`src/rtl/soc_pkg.sv`:
```
// SoC-level OBI subordinate types plus the fabric configuration port
// register offsets and CRC constants shared by fabric_cfg_sbr.
package soc_pkg;

  localparam int unsigned ObiIdWidth = 4;

  typedef struct packed {
    logic [31:0]           addr;
    logic                  we;
    logic [3:0]            be;
    logic [31:0]           wdata;
    logic [ObiIdWidth-1:0] aid;
  } sbr_obi_a_chan_t;

  typedef struct packed {
    logic            req;
    sbr_obi_a_chan_t a;
  } sbr_obi_req_t;

  typedef struct packed {
    logic [31:0]           rdata;
    logic [ObiIdWidth-1:0] rid;
    logic                  err;
  } sbr_obi_r_chan_t;

  typedef struct packed {
    logic            gnt;
    logic            rvalid;
    sbr_obi_r_chan_t r;
  } sbr_obi_rsp_t;

  localparam logic [31:0] FabricCfgCtrlOffset    = 32'h0000_0000;
  localparam logic [31:0] FabricCfgStatusOffset  = 32'h0000_0004;
  localparam logic [31:0] FabricCfgDataOffset    = 32'h0000_0008;
  localparam logic [31:0] FabricCfgWordCntOffset = 32'h0000_000C;
  localparam logic [31:0] FabricCfgCrcOffset     = 32'h0000_0010;

  localparam logic [31:0] FabricCfgCrcPoly = 32'h04C1_1DB7;
  localparam logic [31:0] FabricCfgCrcInit = 32'hFFFF_FFFF;

endpackage

```
`src/rtl/fabric_cfg_sbr_pkg.sv`:
```
// Local decode enum and CRC helper for fabric_cfg_sbr.
package fabric_cfg_sbr_pkg;
  import soc_pkg::*;

  typedef enum logic [2:0] {
    RegCtrl,
    RegStatus,
    RegData,
    RegWordCnt,
    RegCrc,
    RegNone
  } reg_sel_e;

  // CRC-32 over one 32-bit word, MSB first, no reflection.
  function automatic logic [31:0] crc32_word(input logic [31:0] crc,
                                             input logic [31:0] data);
    logic [31:0] c;
    c = crc;
    for (int i = 31; i >= 0; i--) begin
      if (c[31] ^ data[i]) c = (c << 1) ^ FabricCfgCrcPoly;
      else                 c = c << 1;
    end
    return c;
  endfunction

endpackage

```
`src/rtl/fabric_cfg_fifo.sv`:
```
// Synchronous word FIFO with flush; flush wins over a same-edge push.
module fabric_cfg_fifo #(
  parameter int unsigned Depth = 4,
  parameter int unsigned Width = 32,
  parameter int unsigned LvlW  = $clog2(Depth) + 1
) (
  input  logic             clk_i,
  input  logic             rst_ni,
  input  logic             push_i,
  input  logic [Width-1:0] data_i,
  input  logic             pop_i,
  input  logic             flush_i,
  output logic [Width-1:0] data_o,
  output logic             full_o,
  output logic             empty_o,
  output logic [LvlW-1:0]  level_o
);

  localparam int unsigned PtrW = $clog2(Depth);

  logic [Width-1:0] mem_q [Depth];
  logic [PtrW-1:0]  wr_ptr_q;
  logic [PtrW-1:0]  rd_ptr_q;
  logic [LvlW-1:0]  level_q;
  logic             do_push;
  logic             do_pop;

  assign full_o  = (level_q == LvlW'(Depth));
  assign empty_o = (level_q == '0);
  assign level_o = level_q;
  assign data_o  = mem_q[rd_ptr_q];
  assign do_push = push_i && !full_o;
  assign do_pop  = pop_i && !empty_o;

  // Storage, pointers and fill level.
  always_ff @(posedge clk_i or negedge rst_ni) begin
    if (!rst_ni) begin
      for (int i = 0; i < Depth; i++) mem_q[i] <= '0;
      wr_ptr_q <= '0;
      rd_ptr_q <= '0;
      level_q  <= '0;
    end else if (flush_i) begin
      wr_ptr_q <= '0;
      rd_ptr_q <= '0;
      level_q  <= '0;
    end else begin
      if (do_push) begin
        mem_q[wr_ptr_q] <= data_i;
        wr_ptr_q        <= wr_ptr_q + PtrW'(1);
      end
      if (do_pop) rd_ptr_q <= rd_ptr_q + PtrW'(1);
      case ({do_push, do_pop})
        2'b10:   level_q <= level_q + LvlW'(1);
        2'b01:   level_q <= level_q - LvlW'(1);
        default: level_q <= level_q;
      endcase
    end
  end

endmodule

```
`src/rtl/fabric_cfg_sbr.sv`:
```
// OBI subordinate feeding eFPGA configuration words through a FIFO.
// Optional macro FABRIC_CFG_CRC_EN adds a CRC-32 register at offset 0x10.
module fabric_cfg_sbr
  import soc_pkg::*;
  import fabric_cfg_sbr_pkg::*;
#(
  parameter int unsigned FifoDepth = 4,
  parameter logic [31:0] AddrMask  = 32'h0000_00FF
) (
  input  logic         clk_i,
  input  logic         rst_ni,
  input  sbr_obi_req_t obi_req_i,
  output sbr_obi_rsp_t obi_rsp_o,
  output logic [31:0]  cfg_data_o,
  output logic         cfg_valid_o,
  input  logic         cfg_ready_i,
  output logic         busy_o
);

  localparam int unsigned LvlW = $clog2(FifoDepth) + 1;

  logic [31:0]           reg_off;
  logic                  unused_addr_lsb;
  reg_sel_e              reg_sel;
  logic                  fifo_full;
  logic                  fifo_empty;
  logic [LvlW-1:0]       fifo_level;
  logic [31:0]           fifo_head;
  logic                  en_q;
  logic [31:0]           word_cnt_q;
  logic                  rvalid_q;
  logic                  err_q;
  logic [31:0]           rdata_q;
  logic [ObiIdWidth-1:0] rid_q;
  logic                  gnt;
  logic                  req_acc;
  logic                  push;
  logic                  flush;
  logic                  ctrl_we;
  logic                  pop;
  logic [31:0]           rdata_d;
  logic                  err_d;
  logic [7:0]            level8;
`ifdef FABRIC_CFG_CRC_EN
  logic [31:0]           crc_q;
`endif

  assign reg_off         = obi_req_i.a.addr & AddrMask;
  assign unused_addr_lsb = ^reg_off[1:0];
  assign level8          = 8'(fifo_level);

  // Word-aligned register select.
  always_comb begin
    reg_sel = RegNone;
    case ({reg_off[31:2], 2'b00})
      FabricCfgCtrlOffset:    reg_sel = RegCtrl;
      FabricCfgStatusOffset:  reg_sel = RegStatus;
      FabricCfgDataOffset:    reg_sel = RegData;
      FabricCfgWordCntOffset: reg_sel = RegWordCnt;
`ifdef FABRIC_CFG_CRC_EN
      FabricCfgCrcOffset:     reg_sel = RegCrc;
`endif
      default:                reg_sel = RegNone;
    endcase
  end

  // Grant, read data, error and register side effects of the current request.
  always_comb begin
    rdata_d = '0;
    err_d   = 1'b0;
    push    = 1'b0;
    flush   = 1'b0;
    ctrl_we = 1'b0;
    // Full check uses registered FIFO state, so a same-cycle pop does not help.
    gnt     = obi_req_i.req &&
              !(obi_req_i.a.we && (reg_sel == RegData) && fifo_full);
    req_acc = obi_req_i.req && gnt;
    case (reg_sel)
      RegCtrl: begin
        if (obi_req_i.a.we) begin
          ctrl_we = req_acc && obi_req_i.a.be[0];
          flush   = ctrl_we && obi_req_i.a.wdata[1];
        end else begin
          rdata_d = {31'b0, en_q};
        end
      end
      RegStatus: begin
        if (obi_req_i.a.we) err_d = 1'b1;
        else rdata_d = {16'b0, level8, 5'b0, fifo_empty, fifo_full, !fifo_empty};
      end
      RegData: begin
        if (obi_req_i.a.we && (obi_req_i.a.be == 4'hF)) push = req_acc;
        else err_d = 1'b1;
      end
      RegWordCnt: begin
        if (obi_req_i.a.we) err_d = 1'b1;
        else rdata_d = word_cnt_q;
      end
`ifdef FABRIC_CFG_CRC_EN
      RegCrc: begin
        if (obi_req_i.a.we) err_d = 1'b1;
        else rdata_d = crc_q;
      end
`endif
      default: err_d = 1'b1;
    endcase
  end

  assign cfg_valid_o = en_q && !fifo_empty;
  assign cfg_data_o  = fifo_head;
  assign pop         = cfg_valid_o && cfg_ready_i;
  assign busy_o      = !fifo_empty;

  fabric_cfg_fifo #(
    .Depth (FifoDepth),
    .Width (32),
    .LvlW  (LvlW)
  ) u_fifo (
    .clk_i   (clk_i),
    .rst_ni  (rst_ni),
    .push_i  (push),
    .data_i  (obi_req_i.a.wdata),
    .pop_i   (pop),
    .flush_i (flush),
    .data_o  (fifo_head),
    .full_o  (fifo_full),
    .empty_o (fifo_empty),
    .level_o (fifo_level)
  );

  // One-cycle response pipeline; no rready so it never stalls.
  always_ff @(posedge clk_i or negedge rst_ni) begin
    if (!rst_ni) begin
      rvalid_q <= 1'b0;
      rdata_q  <= '0;
      err_q    <= 1'b0;
      rid_q    <= '0;
    end else begin
      rvalid_q <= req_acc;
      if (req_acc) begin
        rdata_q <= rdata_d;
        err_q   <= err_d;
        rid_q   <= obi_req_i.a.aid;
      end
    end
  end

  // CTRL enable and delivered-word counter (wraps naturally).
  always_ff @(posedge clk_i or negedge rst_ni) begin
    if (!rst_ni) begin
      en_q       <= 1'b0;
      word_cnt_q <= '0;
    end else begin
      if (ctrl_we) en_q <= obi_req_i.a.wdata[0];
      if (pop)     word_cnt_q <= word_cnt_q + 32'd1;
    end
  end

`ifdef FABRIC_CFG_CRC_EN
  // Running CRC over delivered words; flush restarts it.
  always_ff @(posedge clk_i or negedge rst_ni) begin
    if (!rst_ni)    crc_q <= FabricCfgCrcInit;
    else if (flush) crc_q <= FabricCfgCrcInit;
    else if (pop)   crc_q <= crc32_word(crc_q, fifo_head);
  end
`endif

  assign obi_rsp_o.gnt     = gnt;
  assign obi_rsp_o.rvalid  = rvalid_q;
  assign obi_rsp_o.r.rdata = rdata_q;
  assign obi_rsp_o.r.err   = err_q;
  assign obi_rsp_o.r.rid   = rid_q;

endmodule

```
`config.mk`:
```
export PLATFORM = asap7
export DESIGN_NAME = fabric_cfg_sbr
export DESIGN_NICKNAME = d
export VERILOG_FILES = /design/src/rtl/soc_pkg.sv /design/src/rtl/fabric_cfg_sbr_pkg.sv /design/src/rtl/fabric_cfg_fifo.sv /design/src/rtl/fabric_cfg_sbr.sv
export SDC_FILE = /design/constraint.sdc
export NUM_CORES = 1
export LEC_CHECK = 0
export BUFFER_PORTS_ARGS = -buffer_cell BUFx3_ASAP7_75t_R
export CAP_MARGIN = 0
export CORE_UTILIZATION = 40
export CORNER = BC
export DETAILED_ROUTE_END_ITERATION = 10
export PLACE_DENSITY = 0.61
export SYNTH_ARGS = -nofsm -noshare
export SYNTH_HDL_FRONTEND = slang
export SYNTH_SLANG_ARGS = --single-unit
```
`constraint.sdc`:
```
# times in ps, capacitances in fF
create_clock -name clk_i -period 335 [get_ports clk_i]
set_input_delay 33.5 -clock clk_i [delete_from_list [all_inputs] [get_ports clk_i]]
set_output_delay 33.5 -clock clk_i [all_outputs]
set_load 5 [all_outputs]
```
==> run_results.csv, run 1 <==
group,metric,value,unit
worst_setup_path,worstReg2RegEnd,"u_fifo.mem_q[51]$_DFFE_PN0P_",
clocking,insertion_delay,70,ps
clocking,post-cts-setup-buffers,0,
timing,worst_pin_slew,195,ps
clocking,cts_root_buf,"BUFx4",
timing,relSlewSlack,0.392,
logic_synthesis,synth_area,150,sq um
clocking,cts_buffers,25,
floorplanning,initial_core_util,0.405,
drt,drt_pass1_iterations,3,
global_routing,use_m4,0.0184,
clocking,cts_hold_buf,103,
placement,numPortBuffers,123,
clocking,clock_sinks,206,
cells_and_area,area_growth_syn_to_layout,23.7,%
logic_synthesis,synthTopCellsByArea,"DFFASRHQNx1 52%, NAND2x1 9.7%, OA21x2 9.1%",
worst_setup_path,required,302,ps
timing,min_period,311,ps
logic_synthesis,ys_seq_elements,206,
hold_path,hold_class,"primary input to flop",
placement,place_ws,63.2,ps
worst_setup_path,end_kind,"output pin",
placement,placed_area,171,sq um
timing,rsz0062_at_grt,"false",
logic_synthesis,async_flop_share,1.00,
timing,finalSetupViolCount,0,
hold_path,min_from,"obi_req_i[73]",
floorplanning,coreArea,371,sq um
clocking,cts_max_level,1,
global_routing,grt_max_degree,101,
pwr,irDropWorstVdd,5380,uV
cells_and_area,drive_gt1_frac,0.370,
pwr,power.density,15100,mW/mm^2
clocking,clk_pin_slew,12,ps
logic_synthesis,netlist.area_leader.share,0.520,
drt,drc,0,
drt,viasPerCell,6.47,
clocking,clock_tree.buffer_depth,3,
floorplanning,io_pins,150,
worst_setup_path,critPathLaunchType,"flop",
clocking,cts_tree,"done",
global_routing,global_route.peak_usage_layer,"M2",
cells_and_area,final_cell_area,186,sq um
timing,worst_slack,24.4,ps
logic_synthesis,yosys-top-cells-count,"206 x DFFASRHQNx1, 166 x NAND2x1, 134 x OA21x2, 118 x INVx1, 72 x AO21x1",
logic_synthesis,ys_warn_count,1,
worst_setup_path,r2r_start,"u_fifo.level_o[2]$_DFFE_PN0P_",
drt,drt_iter0_drc,206,
run_status,status,"complete, no violations",
floorplanning,dieArea,457,sq um
global_routing,grt_first_pass_wirelength,4740,um
logic_synthesis,ys_seq_area_frac,0.520,
global_routing,m2_usage,0.189,
hold_path,min_path_cells,3,
worst_setup_path,crit_arrival,277,ps
floorplanning,fp-row-count,71,
drt,wl_per_cell,1.85,um
timing,fmaxAchievable,3220,MHz
timing,post-route-period-util,0.927,
logic_synthesis,syn_avg_cell_area,0.151,sq um
job,maxCapViolCount,0,
timing,timing.setup.tns,0,ps
cells_and_area,nNetsFinal,1502,
drt,vias,10200,
global_routing,use_m3,0.153,
pwr,p_total,2.81,mW
logic_synthesis,synth.distinct_cells,30,
hold_path,min_to,"rdata_q[9]$_DFFE_PN0P_",
floorplanning,die_w,21.4,um
worst_setup_path,critPathKind,"flop to output pin",
worst_setup_path,crit_fanout,72,
global_routing,grt-ovfl-total,0,
clocking,post_cts_resized,0,
drt,wirelength,2930,um
floorplanning,die_y,21.4,um
logic_synthesis,netlist_instances,996,
logic_synthesis,synth.most_common_cell,"DFFASRHQNx1",
timing,final_max_slew_viol_count,0,
placement,gp_congestion,0.522,
logic_synthesis,synth-main-ff-cell,"DFFASRHQNx1",
placement,hpwlAfterDp,1860,um
global_routing,gr-usage-all-layers,0.0777,
logic_synthesis,yosysTopAreaCell,"DFFASRHQNx1",
timing,hold_ws,3.96,ps
cells_and_area,n_antenna_cell,0,
timing,finalHoldViolations,0,
pwr,leakage,106,nW
timing,skew,4.14,ps
global_routing,grt_pass1_vias,9487,
worst_setup_path,r2r_cells,7,
drt,final_antenna_net_count,0,
worst_setup_path,reg2reg_slack,69,ps
critical path: stages, from the launching register on:
cell and delay [ps]:
DFFASRHQNx1 48, BUFx6f 27, OA211x2 49, AO21x1 19
BUFx3 18
sequential cells by signal, summed over array words and instances (netlist names):
name and flops:
rdata_q 32, err_q 1, u_fifo.mem_q 128, u_fifo.wr_ptr_q 2, u_fifo.level_o 3, word_cnt_q 32
rid_q 4, en_q 1, rvalid_q 1, u_fifo.rd_ptr_q 2
layer usage:
metal	up-vias	share of wire	routed length (um)
M1	3919	-	-
M2	5726	0.41	1210
M3	459	0.48	1390
M4	121	0.070	204
M5	0	0.042	122
M6	0	0	0
M7	-	0	0
layout by cell type (no fill, tap or decap), drive strengths merged, types with 18 or more instances in the layout:
master     Yosys  routed
OA211         33      33
NAND2        166     166
DFFASRHQN    206     206
OR4           18      18
AO21          72      72
INV          118     118
OR3           20      20
OA21         134     134
XOR2          22      22
BUF           66     304
OAI22         29      29
TIEHI          1     206
NOR2          45      45
worst max-delay path by stage:
stage                              startpoint                           end  slack, ps  cells after the start
2_1_floorplan                   obi_req_i[46]                 obi_rsp_o[38]        106                      6
6_report       u_fifo.rd_ptr_q[0]$_DFFE_PN0P_                cfg_data_o[29]         24                      4
5_1_grt        u_fifo.rd_ptr_q[0]$_DFFE_PN0P_                cfg_data_o[29]         27                      4
3_3_place_gp                    obi_req_i[46]  u_fifo.mem_q[25]$_DFFE_PN0P_         64                      7
3_5_place_dp                    obi_req_i[46]  u_fifo.mem_q[17]$_DFFE_PN0P_         63                      7
4_1_cts        u_fifo.rd_ptr_q[1]$_DFFE_PN0P_                cfg_data_o[19]         43                      5
kinds of logic after synthesis:
group	synth area share
buffers and inverters	0.0726
other	0.000291
AO/OA/AOI/OAI	0.202
XOR/XNOR	0.0320
AND/OR/NAND/NOR	0.173
flip-flops	0.520
through the flow:
stage / util / cells
global placement: 0.461 / 1420
finish: 0.501 / 1581
global route: 0.501 / 1581
CTS: 0.498 / 1564
detailed placement: 0.461 / 1420
floorplan: - / 1201
area by class of cell:
type                    count  area (sq um)
fillers                  1931           185
flip-flops and latches    206          78.1
multi-input cells         605          61.3
repair buffers            263          22.0
tie cells                 206          9.01
clock buffers              41          6.15
inverters                 118          5.16
well taps                 142          4.14
power breakdown:
part	internal (mW)	switching, mW
clock	0.458	0.320
sequential	0.819	0.0670
combinational	0.539	0.608
total	1.82	0.995
Power figures use the tool's default switching activity.
==> run 2, diff against run 1 <==
--- a/config.mk
+++ b/config.mk
@@ -10,7 +10,7 @@
 export CORE_UTILIZATION = 40
 export CORNER = BC
 export DETAILED_ROUTE_END_ITERATION = 10
-export PLACE_DENSITY = 0.61
+export PLACE_DENSITY_LB_ADDON = 0.2
 export SYNTH_ARGS = -nofsm -noshare
 export SYNTH_HDL_FRONTEND = slang
 export SYNTH_SLANG_ARGS = --single-unit
==> run 2 against run 1 <==
Effect of this change:
- sequential share of layout area decreased by 0.66 points
- first-iteration DRC count down 21%
- largest power group unchanged
- hold slack improved by 2.8 ps
- final area is 1.6% higher
- wire length increased by 3.1%
- core utilization rose by 0.80 points
- critical path depth did not move
- highest routed layer unchanged
- sequential power up 1%
- maximum frequency fell by 3.0%
- setup slack worse by 9.6 ps
- total power rose by 3.4%
==> run_results.csv, run 2 (synthesis gave the netlist of run 1 again) <==
group,metric,value,unit
run_status,status,"complete, no violations",
timing,min_period,320,ps
timing,post-route-period-util,0.956,
drt,viasPerCell,6.47,
global_routing,grt_pass1_vias,9764,
cells_and_area,regMostFlops,"u_fifo.mem_q",
worst_setup_path,required,302,ps
worst_setup_path,critPathLaunchType,"flop",
worst_setup_path,max_stage_delay,53,ps
cells_and_area,final_cell_area,189,sq um
timing,finalHoldViolations,0,
placement,placed_area,171,sq um
clocking,post_cts_resized,0,
floorplanning,initial_core_util,0.405,
global_routing,grt_first_pass_wirelength,4870,um
pwr,clkPwrFrac,0.300,
clocking,post-cts-setup-buffers,0,
timing,rsz0062_at_grt,"false",
worst_setup_path,crit_arrival,287,ps
worst_setup_path,end_kind,"output pin",
worst_setup_path,critPathKind,"flop to output pin",
pwr,combPwrFrac,0.391,
pwr,p_int,1.89,mW
clocking,insertion_delay,72,ps
placement,gp_congestion,0.528,
placement,hpwlAfterDp,1940,um
clocking,clock_sinks,206,
timing,finalSetupViolCount,0,
worst_setup_path,cp_num_buf_inv,2,
worst_setup_path,cp_slowest_cell,"OA211x2",
worst_setup_path,path_cells,"BUFx6f, OA211x2, AO21x1, BUFx3",
worst_setup_path,r2r_cells,7,
cells_and_area,nNetsFinal,1530,
worst_setup_path,worstReg2RegEnd,"u_fifo.mem_q[89]$_DFFE_PN0P_",
pwr,net-switching-power,1.02,mW
clocking,cts_root_buf,"BUFx4",
timing,worst_pin_slew,180,ps
floorplanning,fp-row-count,71,
cells_and_area,layout_common_cells,"206 x DFFASRHQNx1, 206 x TIEHIx1, 166 x NAND2x1",
worst_setup_path,crit_end,"cfg_data_o[6]",
drt,drt_pass1_iterations,3,
floorplanning,die_w,21.4,um
cells_and_area,largest_reg_flops,128,
global_routing,grt-ovfl-total,0,
placement,numPortBuffers,123,
placement,place_ws,62.4,ps
pwr,power.density,15400,mW/mm^2
cells_and_area,instances_no_fill,1613,
global_routing,grt_max_degree,72,
clocking,cts_max_level,1,
cells_and_area,n_antenna_cell,0,
pwr,irDropWorstVdd,3910,uV
hold_path,hold_class,"primary input to flop",
drt,vias,10400,
floorplanning,coreArea,371,sq um
global_routing,gr-usage-all-layers,0.0798,
clocking,clk_pin_slew,12,ps
cells_and_area,finish.utilization,0.509,
cells_and_area,top_regs,"u_fifo.mem_q: 128 flops, rdata_q: 32 flops, word_cnt_q: 32 flops",
job,maxCapViolCount,0,
worst_setup_path,crit_cells,4,
pwr,power_frac_seq,0.309,
timing,hold_ws,6.73,ps
clocking,cts_tree,"done",
drt,final_antenna_net_count,0,
worst_setup_path,r2r_start,"u_fifo.level_o[1]$_DFFE_PN0P_",
worst_setup_path,crit_fanout,68,
pwr,leakage,109,nW
cells_and_area,drive_gt1_frac,0.383,
cells_and_area,area_growth_syn_to_layout,25.6,%
pwr,swShare,0.350,
timing,fmaxAchievable,3120,MHz
floorplanning,die_y,21.4,um
floorplanning,io_pins,150,
worst_setup_path,reg2reg_slack,50,ps
drt,wl_per_cell,1.87,um
placement,placed_cells,1423,
drt,wirelength,3020,um
timing,relSlewSlack,0.439,
worst_setup_path,critPathTopFamily,"compound AO/OA/AOI/OAI gates",
drt,drt_iter0_drc,163,
drt,drc,0,
clocking,cts_buffers,26,
timing,final_max_slew_viol_count,0,
floorplanning,dieArea,457,sq um
timing,worst_slack,14.8,ps
pwr,p_total,2.91,mW
timing,skew,4.64,ps
worst_setup_path,crit_start,"u_fifo.rd_ptr_q[0]$_DFFE_PN0P_",
timing,timing.setup.tns,0,ps
clocking,clock_tree.buffer_depth,3,
cells_and_area,fill_cells,1989,
-- run 2: cell types whose count changed in the layout (fill, tap and decap cells not counted) --
cell	before	now
BUFx3	130	134
BUFx6f	12	11
BUFx8	27	30
INVx3	0	3
BUFx12	2	4
INVx4	0	1
BUFx2	129	149
-- run 2: area by class of cell --
type                       instances  area, sq um  area share
clock buffer                      42         6.85      0.0363
clock inverter                     4        0.306     0.00162
inverter                         118         5.16      0.0273
multi-input combinational        605         61.3       0.325
sequential                       206         78.1       0.414
tap                              142         4.14      0.0219
tie                              206         9.01      0.0477
timing repair buffer             290         23.9       0.127
-- run 2: power groups by stage --
stage,combinational (mW),sequential (mW),clock [mW]
6_report,1.14,0.897,0.872
3_5_place_dp,1.11,0.913,0
2_1_floorplan,0.875,0.884,0
5_1_grt,1.19,0.900,0.919
4_1_cts,1.14,0.897,0.887
3_3_place_gp,1.10,0.913,0
-- run 2: metal layers --
metal | track usage | routed length [um] | share of wire | vias up
M1 | - | - | - | 3979
M2 | 0.192 | 1230 | 0.41 | 5930
M3 | 0.160 | 1490 | 0.49 | 423
M4 | 0.0195 | 203 | 0.067 | 110
M5 | 0.0185 | 103 | 0.034 | 0
M6 | 0 | 0 | 0 | 0
M7 | 0 | 0 | 0 | -
-- run 2: tightest hold or removal path, stage by stage --
cell,delay (ps)
BUFx2,11
BUFx3,12
BUFx2,16
OA21x2,17
-- run 2: worst min path at each step --
| stage | startpoint | end | cells past startpoint |
|---|---|---|---|
| 3_5_place_dp | rdata_q[1]$_DFFE_PN0P_ | rdata_q[1]$_DFFE_PN0P_ | 1 |
| 4_1_cts | obi_req_i[18] | u_fifo.mem_q[110]$_DFFE_PN0P_ | 4 |
| 2_1_floorplan | rst_ni | en_q$_DFFE_PN0P_ | 0 |
| 3_3_place_gp | rdata_q[1]$_DFFE_PN0P_ | rdata_q[1]$_DFFE_PN0P_ | 1 |
| 6_report | obi_req_i[4] | u_fifo.mem_q[96]$_DFFE_PN0P_ | 4 |
| 5_1_grt | obi_req_i[5] | u_fifo.mem_q[1]$_DFFE_PN0P_ | 4 |
-- run 2: timing repair --
action | CTS | global route
hold buffers | 135 | 9
hold endpoints to repair | 207 | 28
endpoints found under the setup margin | 0 | 0
==> run 3, diff against run 2 <==
--- a/config.mk
+++ b/config.mk
@@ -7,10 +7,14 @@
 export LEC_CHECK = 0
 export BUFFER_PORTS_ARGS = -buffer_cell BUFx3_ASAP7_75t_R
 export CAP_MARGIN = 0
+export CELL_PAD_IN_SITES_DETAIL_PLACEMENT = 1
+export CELL_PAD_IN_SITES_GLOBAL_PLACEMENT = 1
+export CORE_MARGIN = 1
 export CORE_UTILIZATION = 40
 export CORNER = BC
 export DETAILED_ROUTE_END_ITERATION = 10
 export PLACE_DENSITY_LB_ADDON = 0.2
+export SETUP_SLACK_MARGIN = 50.0
 export SYNTH_ARGS = -nofsm -noshare
 export SYNTH_HDL_FRONTEND = slang
 export SYNTH_SLANG_ARGS = --single-unit
==> run 3 against run 2 <==
Effect of this change:
- total power fell by 2.5%
- maximum frequency rose by 12%
- critical path depth did not move
- global-route usage rose by 0.32 points
- core utilization fell by 0.70 points
- sequential share of layout area rose by 0.58 points
- register-to-register slack improved by 2 ps
- setup slack improved by 34 ps
- clock-buffer cell count did not move
- highest routed layer unchanged
==> run_results.csv, run 3 (synthesis gave the netlist of run 1 again) <==
group,metric,value,unit
run_status,status,"complete, no violations",
placement,placed_area,171,sq um
worst_setup_path,critPathLaunchType,"flop",
floorplanning,coreArea,371,sq um
timing,final_max_slew_viol_count,0,
global_routing,grt_first_pass_wirelength,5030,um
cells_and_area,regMostFlops,"u_fifo.mem_q",
clocking,clock_sinks,206,
timing,finalHoldViolations,0,
clocking,insertion_delay,71,ps
worst_setup_path,cp_num_buf_inv,2,
timing,skew,5.20,ps
hold_path,min_to,"u_fifo.mem_q[63]$_DFFE_PN0P_",
cells_and_area,largest_reg_flops,128,
global_routing,global_route.peak_usage_layer,"M2",
global_routing,grt_pass1_vias,9981,
floorplanning,fp-row-count,71,
clocking,cts_root_buf,"BUFx4",
placement,numPortBuffers,123,
drt,wirelength,3150,um
global_routing,grt-ovfl-total,0,
timing,timing.setup.tns,0,ps
pwr,leakage,106,nW
worst_setup_path,crit_arrival,252,ps
clocking,cts_max_level,1,
drt,drt_pass1_iterations,3,
hold_path,min_from,"obi_req_i[35]",
drt,wl_per_cell,1.99,um
worst_setup_path,required,302,ps
floorplanning,dieArea,457,sq um
global_routing,m2_usage,0.198,
drt,drt_iter0_drc,152,
timing,hold_ws,4.20,ps
floorplanning,die_w,21.4,um
floorplanning,initial_core_util,0.405,
drt,drc,0,
drt,viasPerCell,6.50,
global_routing,use_m3,0.171,
timing,worst_pin_slew,142,ps
cells_and_area,n_antenna_cell,0,
job,maxCapViolCount,0,
hold_path,min_path_cells,4,
timing,fmaxAchievable,3500,MHz
worst_setup_path,r2r_cells,7,
pwr,power.density,15200,mW/mm^2
worst_setup_path,path_cells,"BUFx12, OA211x2, AO21x1, BUFx3",
cells_and_area,area_growth_syn_to_layout,23.9,%
global_routing,gr-usage-all-layers,0.0830,
timing,rsz0062_at_grt,"true",
timing,finalSetupViolCount,0,
worst_setup_path,crit_fanout,84,
worst_setup_path,critPathTopFamily,"compound AO/OA/AOI/OAI gates",
worst_setup_path,max_stage_delay,45,ps
worst_setup_path,reg2reg_slack,53,ps
floorplanning,die_y,21.4,um
clocking,cts_buffers,25,
cells_and_area,drive_gt1_frac,0.370,
placement,gp_congestion,0.535,
drt,vias,10300,
timing,min_period,286,ps
timing,post-route-period-util,0.853,
cells_and_area,layout_common_cells,"206 x DFFASRHQNx1, 206 x TIEHIx1, 166 x NAND2x1",
worst_setup_path,critPathKind,"flop to output pin",
cells_and_area,instances_no_fill,1581,
hold_path,hold_class,"primary input to flop",
worst_setup_path,r2r_start,"u_fifo.level_o[0]$_DFFE_PN0P_",
cells_and_area,top_regs,"u_fifo.mem_q: 128 flops, rdata_q: 32 flops, word_cnt_q: 32 flops",
pwr,irDropWorstVdd,4390,uV
worst_setup_path,cp_slowest_cell,"DFFASRHQNx1",
floorplanning,io_pins,150,
global_routing,grt_max_degree,85,
placement,hpwlAfterDp,2010,um
worst_setup_path,crit_cells,4,
clocking,clock_tree.buffer_depth,3,
placement,placed_cells,1421,
clocking,clk_pin_slew,12,ps
global_routing,use_m4,0.0182,
worst_setup_path,end_kind,"output pin",
timing,relSlewSlack,0.555,
drt,final_antenna_net_count,0,
cells_and_area,nNetsFinal,1499,
worst_setup_path,worstReg2RegEnd,"u_fifo.mem_q[83]$_DFFE_PN0P_",
clocking,cts_tree,"done",
cells_and_area,final_cell_area,186,sq um
[run 3: power breakdown]
group	total (mW)	switching, mW	internal [mW]
combinational	1.14	0.602	0.535
sequential	0.892	0.0737	0.818
clock	0.803	0.331	0.471
total	2.83	1.01	1.82
[run 3: per-stage QoR]
| stage | utilization | worst slack (ps) | power [mW] |
|---|---|---|---|
| after floorplan | - | 106 | 1.76 |
| after global placement | 0.461 | 62.2 | 2.02 |
| after detailed placement | 0.461 | 61.5 | 2.03 |
| after CTS | 0.498 | 52.5 | 2.85 |
| after global routing | 0.502 | 47.8 | 2.93 |
| final | 0.502 | 49.1 | 2.83 |
[run 3: cell type report]
type	instances	area [sq um]
clock buffers	42	6.28
clock inverters	2	0.160
fillers	2487	184
inverters	118	5.18
multi-input cells	606	61.4
flip-flops and latches	206	78.1
well taps	142	4.14
tie cells	206	9.01
repair buffers	259	21.9
[run 3: repair_timing]
item                                    CTS  global route
hold endpoints to repair                181            35
setup buffers                             1             6
gates cloned                              1             0
resized for setup                         3             6
pin swaps                                 0             3
endpoints found under the setup margin   29            34
hold buffers                             97            11
[run 3: worst max-delay path by stage]
stage / from / end / slack, ps
2_1_floorplan: obi_req_i[46] / obi_rsp_o[38] / 106
3_3_place_gp: obi_req_i[46] / u_fifo.mem_q[58]$_DFFE_PN0P_ / 62
3_5_place_dp: obi_req_i[46] / u_fifo.mem_q[57]$_DFFE_PN0P_ / 62
4_1_cts: u_fifo.rd_ptr_q[1]$_DFFE_PN0P_ / cfg_data_o[17] / 53
5_1_grt: u_fifo.rd_ptr_q[0]$_DFFE_PN0P_ / cfg_data_o[29] / 48
6_report: u_fifo.rd_ptr_q[0]$_DFFE_PN0P_ / cfg_data_o[8] / 49
[run 3: layer usage]
layer / wire length [um] / vias to the layer above / part of all wire
M1: - / 3918 / -
M2: 1290 / 5856 / 0.41
M3: 1560 / 387 / 0.49
M4: 209 / 110 / 0.066
M5: 92 / 0 / 0.029
M6: 0 / 0 / 0
M7: 0 / - / 0
[run 3: worst reg2reg max path: stages (launching register included)]
cell,delay (ps)
DFFASRHQNx1,61
AND2x2,30
AO21x1,23
OR5x2,64
BUFx6f,29
NAND2x1,31
OA21x2,17
BUFx2,12
